===== config.mk =====
export PLATFORM = ihp-sg13g2
export DESIGN_NAME = mem_copy_master
export DESIGN_NICKNAME = d
export VERILOG_FILES = /design/src/rtl/mem_copy_master.sv
export SDC_FILE = /design/constraint.sdc
export NUM_CORES = 1
export LEC_CHECK = 0
export ABC_AREA = 1
export BUFFER_PORTS_ARGS = -buffer_cell sg13g2_buf_2
export CORE_MARGIN = 20
export CORE_UTILIZATION = 35
export CTS_CLUSTER_DIAMETER = 150
export DETAILED_ROUTE_END_ITERATION = 12
export PLACE_DENSITY = 0.5
export SYNTH_ARGS = -nofsm -noshare
export SYNTH_HDL_FRONTEND = slang
export SYNTH_SLANG_ARGS = --single-unit

===== constraint.sdc =====
create_clock -name clk -period 4.6 [get_ports clk]
set_input_delay 0.23 -clock clk [delete_from_list [all_inputs] [get_ports clk]]
set_output_delay 0.23 -clock clk [all_outputs]
set_load 0.03 [all_outputs]

===== src/rtl/mem_copy_master.sv =====
// Burst memory-to-memory copy engine: reads up to BURST words, buffers them, writes them back.
// Ports: clk/rst, start/src_addr/dst_addr/len command, busy/done/err status, mem_* request bus.
module mem_copy_master #(
  parameter int MEM_AW = 12,
  parameter int MEM_DW = 32,
  parameter int BURST  = 4
) (
  input  logic              clk,
  input  logic              rst,
  input  logic              start,
  input  logic [MEM_AW-1:0] src_addr,
  input  logic [MEM_AW-1:0] dst_addr,
  input  logic [MEM_AW:0]   len,
  output logic              busy,
  output logic              done,
  output logic              err,
  output logic              mem_req,
  output logic              mem_write,
  output logic [MEM_AW-1:0] mem_addr,
  output logic [MEM_DW-1:0] mem_wdata,
  input  logic [MEM_DW-1:0] mem_rdata,
  input  logic              mem_rdata_vld
);
  localparam int CW = $clog2(BURST) + 1;
  localparam int IW = (BURST > 1) ? $clog2(BURST) : 1;
  localparam logic [CW-1:0] BMAX = CW'(BURST);

  typedef enum logic [2:0] {IDLE, RD, DRAIN, WR, FIN} state_t;
  state_t state, state_nx;

  logic [MEM_AW-1:0] src, dst, src_nx, dst_nx;
  logic [MEM_AW:0]   rem, rem_nx;
  logic [CW-1:0]     n, k, c, n_nx, k_nx, c_nx;
  logic [MEM_DW-1:0] dbuf [BURST];
  logic [1:0]        quiet;

  logic              busy_nx, done_nx, err_nx;
  logic              req_nx, write_nx;
  logic [MEM_AW-1:0] addr_nx;
  logic [MEM_DW-1:0] wdata_nx;

  logic              last_k, vld, cap_ok, cap, stray, fill;
  logic [MEM_AW:0]   rem_after, rem_src;
  logic [CW-1:0]     n_next, kp1;

  // Reads issued before a reset may still return data; a short
  // post-reset window drops any such beats silently.
  assign vld       = mem_rdata_vld && (quiet == 2'd0);
  assign cap_ok    = (state == RD || state == DRAIN) && (c != n);
  assign cap       = vld && cap_ok;
  assign stray     = vld && !cap_ok;
  assign last_k    = (k == n - CW'(1));
  assign kp1       = k + CW'(1);
  // Buffer is full now, or becomes full with the beat arriving this cycle.
  assign fill      = (c == n) || (cap && (c == n - CW'(1)));
  assign rem_after = rem - (MEM_AW+1)'(n);
  assign rem_src   = (state == IDLE) ? len : rem_after;
  assign n_next    = (rem_src >= (MEM_AW+1)'(BURST)) ? BMAX
                                                     : rem_src[CW-1:0];

  always_ff @(posedge clk or posedge rst) begin
    if (rst) state <= IDLE;
    else     state <= state_nx;
  end

  always_comb begin
    state_nx = state;
    unique case (state)
      IDLE:    if (start) state_nx = (len == '0) ? FIN : RD;
      RD:      if (last_k) state_nx = DRAIN;
      DRAIN:   if (fill) state_nx = WR;
      WR:      if (last_k) state_nx = (rem_after == '0) ? FIN : RD;
      FIN:     state_nx = IDLE;
      default: state_nx = IDLE;
    endcase
  end

  always_comb begin
    src_nx   = src;
    dst_nx   = dst;
    rem_nx   = rem;
    n_nx     = n;
    k_nx     = k;
    c_nx     = cap ? c + CW'(1) : c;
    err_nx   = err | stray;
    req_nx   = 1'b0;
    write_nx = 1'b0;
    addr_nx  = mem_addr;
    wdata_nx = '0;
    unique case (state)
      IDLE: begin
        if (start) begin
          src_nx = src_addr;
          dst_nx = dst_addr;
          rem_nx = len;
          err_nx = stray;
          if (len != '0) begin
            n_nx    = n_next;
            k_nx    = '0;
            c_nx    = '0;
            req_nx  = 1'b1;
            addr_nx = src_addr;
          end
        end
      end
      RD: begin
        if (last_k) begin
          k_nx = '0;
        end else begin
          k_nx    = kp1;
          req_nx  = 1'b1;
          addr_nx = src + MEM_AW'(kp1);
        end
      end
      DRAIN: begin
        if (fill) begin
          k_nx     = '0;
          req_nx   = 1'b1;
          write_nx = 1'b1;
          addr_nx  = dst;
          // Single-word bursts complete on the same beat: bypass the buffer.
          wdata_nx = (cap && c == '0) ? mem_rdata : dbuf[0];
        end
      end
      WR: begin
        if (!last_k) begin
          k_nx     = kp1;
          req_nx   = 1'b1;
          write_nx = 1'b1;
          addr_nx  = dst + MEM_AW'(kp1);
          wdata_nx = dbuf[kp1[IW-1:0]];
        end else begin
          src_nx = src + MEM_AW'(n);
          dst_nx = dst + MEM_AW'(n);
          rem_nx = rem_after;
          if (rem_after != '0) begin
            n_nx    = n_next;
            k_nx    = '0;
            c_nx    = '0;
            req_nx  = 1'b1;
            addr_nx = src + MEM_AW'(n);
          end
        end
      end
      FIN: begin
      end
      default: begin
      end
    endcase
    busy_nx = state_nx inside {RD, DRAIN, WR};
    done_nx = (state_nx == FIN);
  end

  always_ff @(posedge clk or posedge rst) begin
    if (rst) begin
      src       <= '0;
      dst       <= '0;
      rem       <= '0;
      n         <= '0;
      k         <= '0;
      c         <= '0;
      busy      <= 1'b0;
      done      <= 1'b0;
      err       <= 1'b0;
      mem_req   <= 1'b0;
      mem_write <= 1'b0;
      mem_addr  <= '0;
      mem_wdata <= '0;
      quiet     <= 2'd3;
    end else begin
      src       <= src_nx;
      dst       <= dst_nx;
      rem       <= rem_nx;
      n         <= n_nx;
      k         <= k_nx;
      c         <= c_nx;
      busy      <= busy_nx;
      done      <= done_nx;
      err       <= err_nx;
      mem_req   <= req_nx;
      mem_write <= write_nx;
      mem_addr  <= addr_nx;
      mem_wdata <= wdata_nx;
      quiet     <= (quiet == 2'd0) ? 2'd0 : quiet - 2'd1;
    end
  end

  always_ff @(posedge clk) begin
    if (cap) dbuf[c[IW-1:0]] <= mem_rdata;
  end

endmodule


==> results.sh, run 1 <==
export IMPL_cp_num_buf_inv=5
export IMPL_die_area_um2=81200
export IMPL_routabilityCongestion=0.495
export IMPL_grt_pass1_wl_um=71800
export IMPL_grt_busiest_layer="Metal2"
export IMPL_areaGrowthSynthToFinish_pct=17.9
export IMPL_cts_sinks=226
export IMPL_cts_made_buffers=38
export IMPL_rsz0062_at_grt="false"
export IMPL_hold_class="primary input to flop"
export IMPL_path_class="flop to flop"
export IMPL_grt_use_total_pct=7.52
export IMPL_antenna_cells=0
export IMPL_vias=10036
export IMPL_detail_route_antenna_nets=0
export IMPL_ys_ff_latch=226
export IMPL_layout_min_cycle_time_ns=2.40
export IMPL_final_common_cell="nand2_1"
export IMPL_yosys_cell_types_count=34
export IMPL_p_leak_nw=2260
export IMPL_taps=0
export IMPL_fillCellCount=3724
export IMPL_drc=0
export IMPL_required_ns=4.78
export IMPL_metal2_usage_pct=18.7
export IMPL_cp_end_kind="flop"
export IMPL_drt_pass1_iter_count=4
export IMPL_cts_tree="done"
export IMPL_period_share_pct=52.2
export IMPL_first_iter_violations=363
export IMPL_worst_slew_pin_slew_ns=0.438
export IMPL_layout_common_cells="nand2_1, dfrbpq_1, o21ai_1, inv_1, tiehi"
export IMPL_status="completed"
export IMPL_critPathArrivalTime_ns=2.58
export IMPL_syn_avg_cell_area_um2=15.5
export IMPL_crit_top_cell="buf_1"
export IMPL_power_mw=8.80
export IMPL_core_rowCount=64
export IMPL_cap_violations=0
export IMPL_grt_use_metal3_pct=12.0
export IMPL_reg2reg_setup_slack_ns=2.20
export IMPL_crit_family="simple AND/OR/NAND/NOR gates"
export IMPL_yosysSeqAreaShare_pct=52.7
export IMPL_finalHoldViolations=0
export IMPL_clockBufferDepth=3
export IMPL_clk_pin_slew_ns=0.03
export IMPL_power_density_nw_per_um2=355
export IMPL_grt_max_degree=9
export IMPL_max_slew_margin_pct=82.5
export IMPL_routed_wl_um=46500
export IMPL_die_y_um=285
export IMPL_ff_latch_area_um2=11100
export IMPL_cts_setup_buffers=0
export IMPL_nets=1750
export IMPL_synth_cells=1357
export IMPL_synth_cell_area_um2=21000
export IMPL_crit_path_max_incr_delay_ns=0.40
export IMPL_finalClockSkew_ns=0.00872
export IMPL_start_kind="flop"
export IMPL_start_util_pct=35.5
export IMPL_slew_violations=0
export IMPL_hpwl_um=36500
export IMPL_wl_per_cell_um=27.7
export IMPL_antenna_found_initial=0
export IMPL_cts_resized=0
export IMPL_cts_root_buf="buf_8"
export IMPL_io_buffers=121
export IMPL_htreeDepth=3
export IMPL_cp_slowest_cell="nand3_1"
export IMPL_fmax_mhz=416
export IMPL_multi_input_area_um2=8400
export IMPL_vdd_drop_max_uv=6740
export IMPL_grt_pass1_vias=10409
export IMPL_ctsHoldBuffers=0
export IMPL_finalSetupViolations=0
export IMPL_path_cells="nor2b_1 -> inv_1 -> nor2_2 -> o21ai_1 -> nor2b_1 -> inv_1 -> nor2_1 -> nand3_1 -> buf_1 -> buf_1 -> buf_1 -> a221oi_1 -> or2_1"
export IMPL_via_per_inst=5.98
export IMPL_drive_above_1_share_pct=12.2
export IMPL_overflow=0
export IMPL_metal4_usage_pct=0.107
export IMPL_crit_fanout=8
export IMPL_core_um2=59100
export IMPL_setup_tns_final_ns=0
export IMPL_io_pins=122
export IMPL_ys_warn_count=1
export IMPL_clock_latency_ns=0.30
export IMPL_fp_dieW_um=285
export IMPL_drv_fanout=0
==> path summary, 6_finish.rpt <==
path | from | endpoint | cells after the start
max | mem_req | mem_wdata[16] | 13
min | dst_addr[7] | dst[7] | 3
max reg2reg | mem_req | mem_wdata[16] | 13
min reg2reg | quiet[0] | quiet[0] | 1
max in group asynchronous | rst | mem_wdata[4] | 6
min in group asynchronous | rst | mem_addr[5] | 2
==> registers in the layout, indices dropped and copies added, names as in the netlist, 2 cells and up <==
| signal | count |
|---|---|
| c | 3 |
| dst | 12 |
| rem | 13 |
| n | 3 |
| quiet | 2 |
| src | 12 |
| k | 3 |
| dbuf | 128 |
| mem_addr | 12 |
| mem_wdata | 32 |
==> layer usage <==
layer | vias to the layer above | part of all wire (%) | wire [µm]
Metal1 | 5275 | - | -
Metal2 | 4625 | 54 | 24900
Metal3 | 134 | 44 | 20600
Metal4 | 2 | 2.2 | 1010
Metal5 | - | 0.0065 | 3
==> cell usage after synthesis, drive strengths merged <==
cell / count / area share [%]
inv: 130 / 3.4
dfrbpq: 226 / 53
a21o: 23 / 1.4
nand3b: 1 / 0.061
tiehi: 1 / 0.035
nor3: 19 / 0.99
nor2b: 13 / 0.58
nor4: 5 / 0.31
buf: 84 / 3.8
and2: 6 / 0.26
xnor2: 22 / 1.5
a21oi: 104 / 4.5
nand2b: 19 / 0.87
xor2: 6 / 0.41
a22oi: 96 / 5.0
a221oi: 22 / 1.5
nand3: 27 / 1.2
o21ai: 181 / 7.8
nand4: 2 / 0.10
nand2: 239 / 8.5
and3: 2 / 0.12
nor2: 113 / 4.2
or2: 16 / 0.69
==> cell families (layout without fill, tap and decap cells) <==
logic type      Yosys count  count (layout)  share of synthesized area, %
simple gates            462             462                          17.8
other cells               1             128                        0.0346
xor+xnor                 28              28                          1.94
compound gates          426             426                          20.2
flops                   226             226                          52.7
buf+inv                 214             409                          7.22
==> per-stage QoR <==
step                std cells  hold WS, ns  setup slack [ns]  utilization, %  cell area (µm²)
floorplan                1484        0.252              2.47               -            21900
CTS                      1679       0.0933              2.18            41.9            24800
global placement         1637        0.267              2.26            39.0            23100
global route             1679       0.0793              1.92            41.9            24800
finish                   1679        0.119              2.20            41.9            24800
detailed placement       1637        0.267              2.20            39.0            23100
==> worst reg2reg max path: cells and delay by family (launching register included) <==
kind            cells  stage delay (ns)
compound gates      2             0.27
buf+inv             5             0.75
flops               1             0.23
simple gates        6             1.05
==> power breakdown <==
group / total (mW) / internal (mW) / switching [mW]
logic: 2.83 / 0.982 / 1.85
registers: 4.17 / 3.84 / 0.325
clock network: 1.80 / 1.18 / 0.611
total: 8.80 / 6.01 / 2.79
==> area by class of cell <==
cell class | instances | share of cell area (%)
inverter | 130 | 2.87
sequential | 226 | 44.7
timing repair buffer | 237 | 7.84
multi-input combinational | 916 | 33.9
clock buffer | 42 | 6.90
tie | 128 | 3.75
(Power assumes the default switching activity.)
==> run 2: changes to the inputs <==
--- a/config.mk
+++ b/config.mk
@@ -5,13 +5,13 @@
 export SDC_FILE = /design/constraint.sdc
 export NUM_CORES = 1
 export LEC_CHECK = 0
-export ABC_AREA = 1
+export ABC_AREA = 0
 export BUFFER_PORTS_ARGS = -buffer_cell sg13g2_buf_2
 export CORE_MARGIN = 20
 export CORE_UTILIZATION = 35
 export CTS_CLUSTER_DIAMETER = 150
 export DETAILED_ROUTE_END_ITERATION = 12
-export PLACE_DENSITY = 0.5
+export PLACE_DENSITY = 0.51
 export SYNTH_ARGS = -nofsm -noshare
 export SYNTH_HDL_FRONTEND = slang
 export SYNTH_SLANG_ARGS = --single-unit
==> constraint.sdc (replaced) <==
create_clock -name clk -period 1.97 [get_ports clk]
set_input_delay 0.0985 -clock clk [delete_from_list [all_inputs] [get_ports clk]]
set_output_delay 0.0985 -clock clk [all_outputs]
set_load 0.03 [all_outputs]
==> run 2 against run 1 <==
  * Combinational power rose to 2.5 times the previous value
  * Clock skew up 0.0019 ns
  * Worst setup slack lost 2.1 ns
  * Register-to-register slack got worse by 2.1 ns
  * Synthesized cell count fell by 12%
  * Hold slack worse by 0.090 ns
  * Largest cell class unchanged
==> results.sh, run 2 <==
export IMPL_cap_violations=0
export IMPL_start_util_pct=35.4
export IMPL_fillCellCount=3780
export IMPL_hpwl_um=37500
export IMPL_postLayoutCoreUtil_pct=42.6
export IMPL_drc=0
export IMPL_overflow=0
export IMPL_drt_pass1_iter_count=4
export IMPL_grt_use_total_pct=7.41
export IMPL_synthTopCellsByCount="dfrbpq_1, mux2_1, o21ai_1, buf_1, nand2_1"
export IMPL_finalSetupViolations=0
export IMPL_instances_no_fill=1565
export IMPL_wl_per_cell_um=31.2
export IMPL_metal2_length_um=25400
export IMPL_crit_top_cell="buf_1"
export IMPL_layout_common_cells="dfrbpq_1, buf_2, mux2_1, buf_1, tiehi"
export IMPL_top_layer="Metal5"
export IMPL_htreeDepth=3
export IMPL_timing_hold_ws_ns=0.0287
export IMPL_crit_path_max_incr_delay_ns=0.33
export IMPL_ys_ff_latch=226
export IMPL_via_per_inst=6.13
export IMPL_syn_avg_cell_area_um2=18.6
export IMPL_hold_class="primary input to flop"
export IMPL_vias=9594
export IMPL_reg2reg_to="mem_addr[8]"
export IMPL_synth_most_common_cell="dfrbpq_1"
export IMPL_grt_pass1_wl_um=73400
export IMPL_cp_num_buf_inv=2
export IMPL_routabilityCongestion=0.497
export IMPL_fp_dieW_um=292
export IMPL_reg2reg_setup_slack_ns=0.08
export IMPL_routed_wl_metal4_um=875
export IMPL_ys_top_cells_by_area="dfrbpq_1, mux2_1, mux4_1"
export IMPL_grt_pass1_vias=10253
export IMPL_cts_root_buf="buf_8"
export IMPL_core_rowCount=66
export IMPL_taps=0
export IMPL_first_iter_violations=407
export IMPL_final_common_cell="dfrbpq_1"
export IMPL_yosysSeqAreaShare_pct=49.7
export IMPL_cts_made_buffers=38
export IMPL_fmax_mhz=529
export IMPL_required_ns=2.15
export IMPL_core_um2=62900
export IMPL_place_inst=1496
export IMPL_antenna_found_initial=0
export IMPL_reg2regPathDepth=9
export IMPL_layout_min_cycle_time_ns=1.89
export IMPL_critPathArrivalTime_ns=2.07
export IMPL_largest_register_ffs=128
export IMPL_drive_above_1_share_pct=13.4
export IMPL_synth_top_area_share_pct=49.7
export IMPL_finalClockSkew_ns=0.0106
export IMPL_routed_wl_um=48800
export IMPL_synth_ff_type="dfrbpq_1"
export IMPL_p_leak_nw=2420
export IMPL_cts_tree="done"
export IMPL_clock_latency_ns=0.30
export IMPL_power_mw=21.4
export IMPL_synth_cells=1196
export IMPL_crit_family="simple AND/OR/NAND/NOR gates"
export IMPL_fin_ws_ns=0.0803
export IMPL_clk_pin_slew_ns=0.03
export IMPL_path_cells="buf_1 -> buf_1 -> a21o_1 -> a221oi_1 -> nor4_1 -> xnor2_1 -> o21ai_1 -> or4_1 -> mux2_1"
export IMPL_cp_slowest_cell="nor4_1"
export IMPL_die_y_um=292
export IMPL_detail_route_antenna_nets=0
export IMPL_regToRegStartpoint="n[1]"
export IMPL_cp_end_kind="flop"
export IMPL_antenna_cells=0
export IMPL_areaGrowthSynthToFinish_pct=20.2
export IMPL_max_slew_margin_pct=81.8
export IMPL_ys_warn_count=1
export IMPL_clockBufferDepth=3
export IMPL_io_buffers=121
export IMPL_slew_violations=0
export IMPL_power_density_nw_per_um2=798
export IMPL_vdd_drop_max_uv=6080
export IMPL_crit_fanout=8
export IMPL_status="completed"
export IMPL_yosys_cell_types_count=38
export IMPL_synth_cell_area_um2=22300
export IMPL_grt_max_degree=9
export IMPL_start_kind="flop"
export IMPL_drv_fanout=0
export IMPL_yosysTopAreaCell="dfrbpq_1"
export IMPL_worst_slew_pin_slew_ns=0.456
export IMPL_place_ws_ns=0.0157
export IMPL_holdPathStages=3
export IMPL_io_pins=122
export IMPL_metal3_length_um=22600
export IMPL_hold_path_startpoint="len[3]"
export IMPL_die_area_um2=85400
export IMPL_finalHoldViolations=0
export IMPL_nets=1636
export IMPL_period_share_pct=95.9
export IMPL_cts_sinks=226
export IMPL_path_class="flop to flop"
export IMPL_hold_path_endpoint="rem[3]"
==> run 2: cell count changes in the layout (fill, tap and decap cells not counted), sizes merged, moves of 44 or more <==
cell	before	now
inv	130	37
and2	6	50
buf	279	336
nor2	113	61
a22oi	96	40
mux2	0	140
nand2	239	82
o21ai	181	124
==> run 2: timing repair <==
action	CTS	global route
pin swaps	0	2
endpoints found under the hold margin	15	24
hold buffers	10	12
setup endpoints to repair	1	69
setup buffers	2	3
gates resized for setup	0	5
==> run 2: worst max-delay path by stage <==
stage                     cells after the start       endpoint  startpoint  slack (ns)
after floorplan                              12    mem_addr[3]        n[1]        0.36
after global placement                        8    dbuf[1][20]        n[0]        0.06
after detailed placement                      8     dbuf[1][0]        n[0]        0.02
after CTS                                    12        src[11]        n[0]        0.07
after global routing                         11  mem_wdata[19]        n[1]       -0.01
final                                         9    mem_addr[8]        n[1]        0.08
==> run 2: final cells by class <==
cell class | instances | area (µm²) | share of cell area (%)
timing repair buffer | 316 | 2860 | 10.7
tie | 128 | 929 | 3.47
inverter | 37 | 209 | 0.780
multi-input combinational | 816 | 9980 | 37.3
sequential | 226 | 11100 | 41.4
clock buffer | 42 | 1710 | 6.39
==> run 2: report_power, final <==
part | switching, mW | total, mW | internal (mW)
sequential | 0.928 | 10.0 | 9.10
clock | 1.44 | 4.21 | 2.76
combinational | 3.62 | 7.12 | 3.49
total | 6.00 | 21.4 | 15.4
==> run 2: cells by family after synthesis <==
kind of cell / synth area share (%)
AOI/OAI and AO/OA: 11.4
xor gates and xnor gates: 2.93
buffers and inverters: 5.44
DFF: 49.7
muxes: 16.9
other: 0.0326
and+or+nand+nor: 13.6
==> run 2: layer usage <==
metal / GRT usage (%) / vias to the layer above
Metal3: 12.6 / 149
Metal5: 0 / -
Metal4: 0.0758 / 2
Metal2: 17.5 / 4402
Metal1: - / 5041
==> run 2: worst min-delay path: stages <==
cell,delay [ns]
buf_2,0.07
a21oi_1,0.07
o21ai_1,0.05
==> run 2: metrics by stage <==
step           instance area (µm²)  TNS, ns
6_report                     26800        0
5_1_grt                      26800  -0.0312
4_1_cts                      26500        0
3_5_place_dp                 24600        0
3_3_place_gp                 24600        0
2_1_floorplan                23200        0
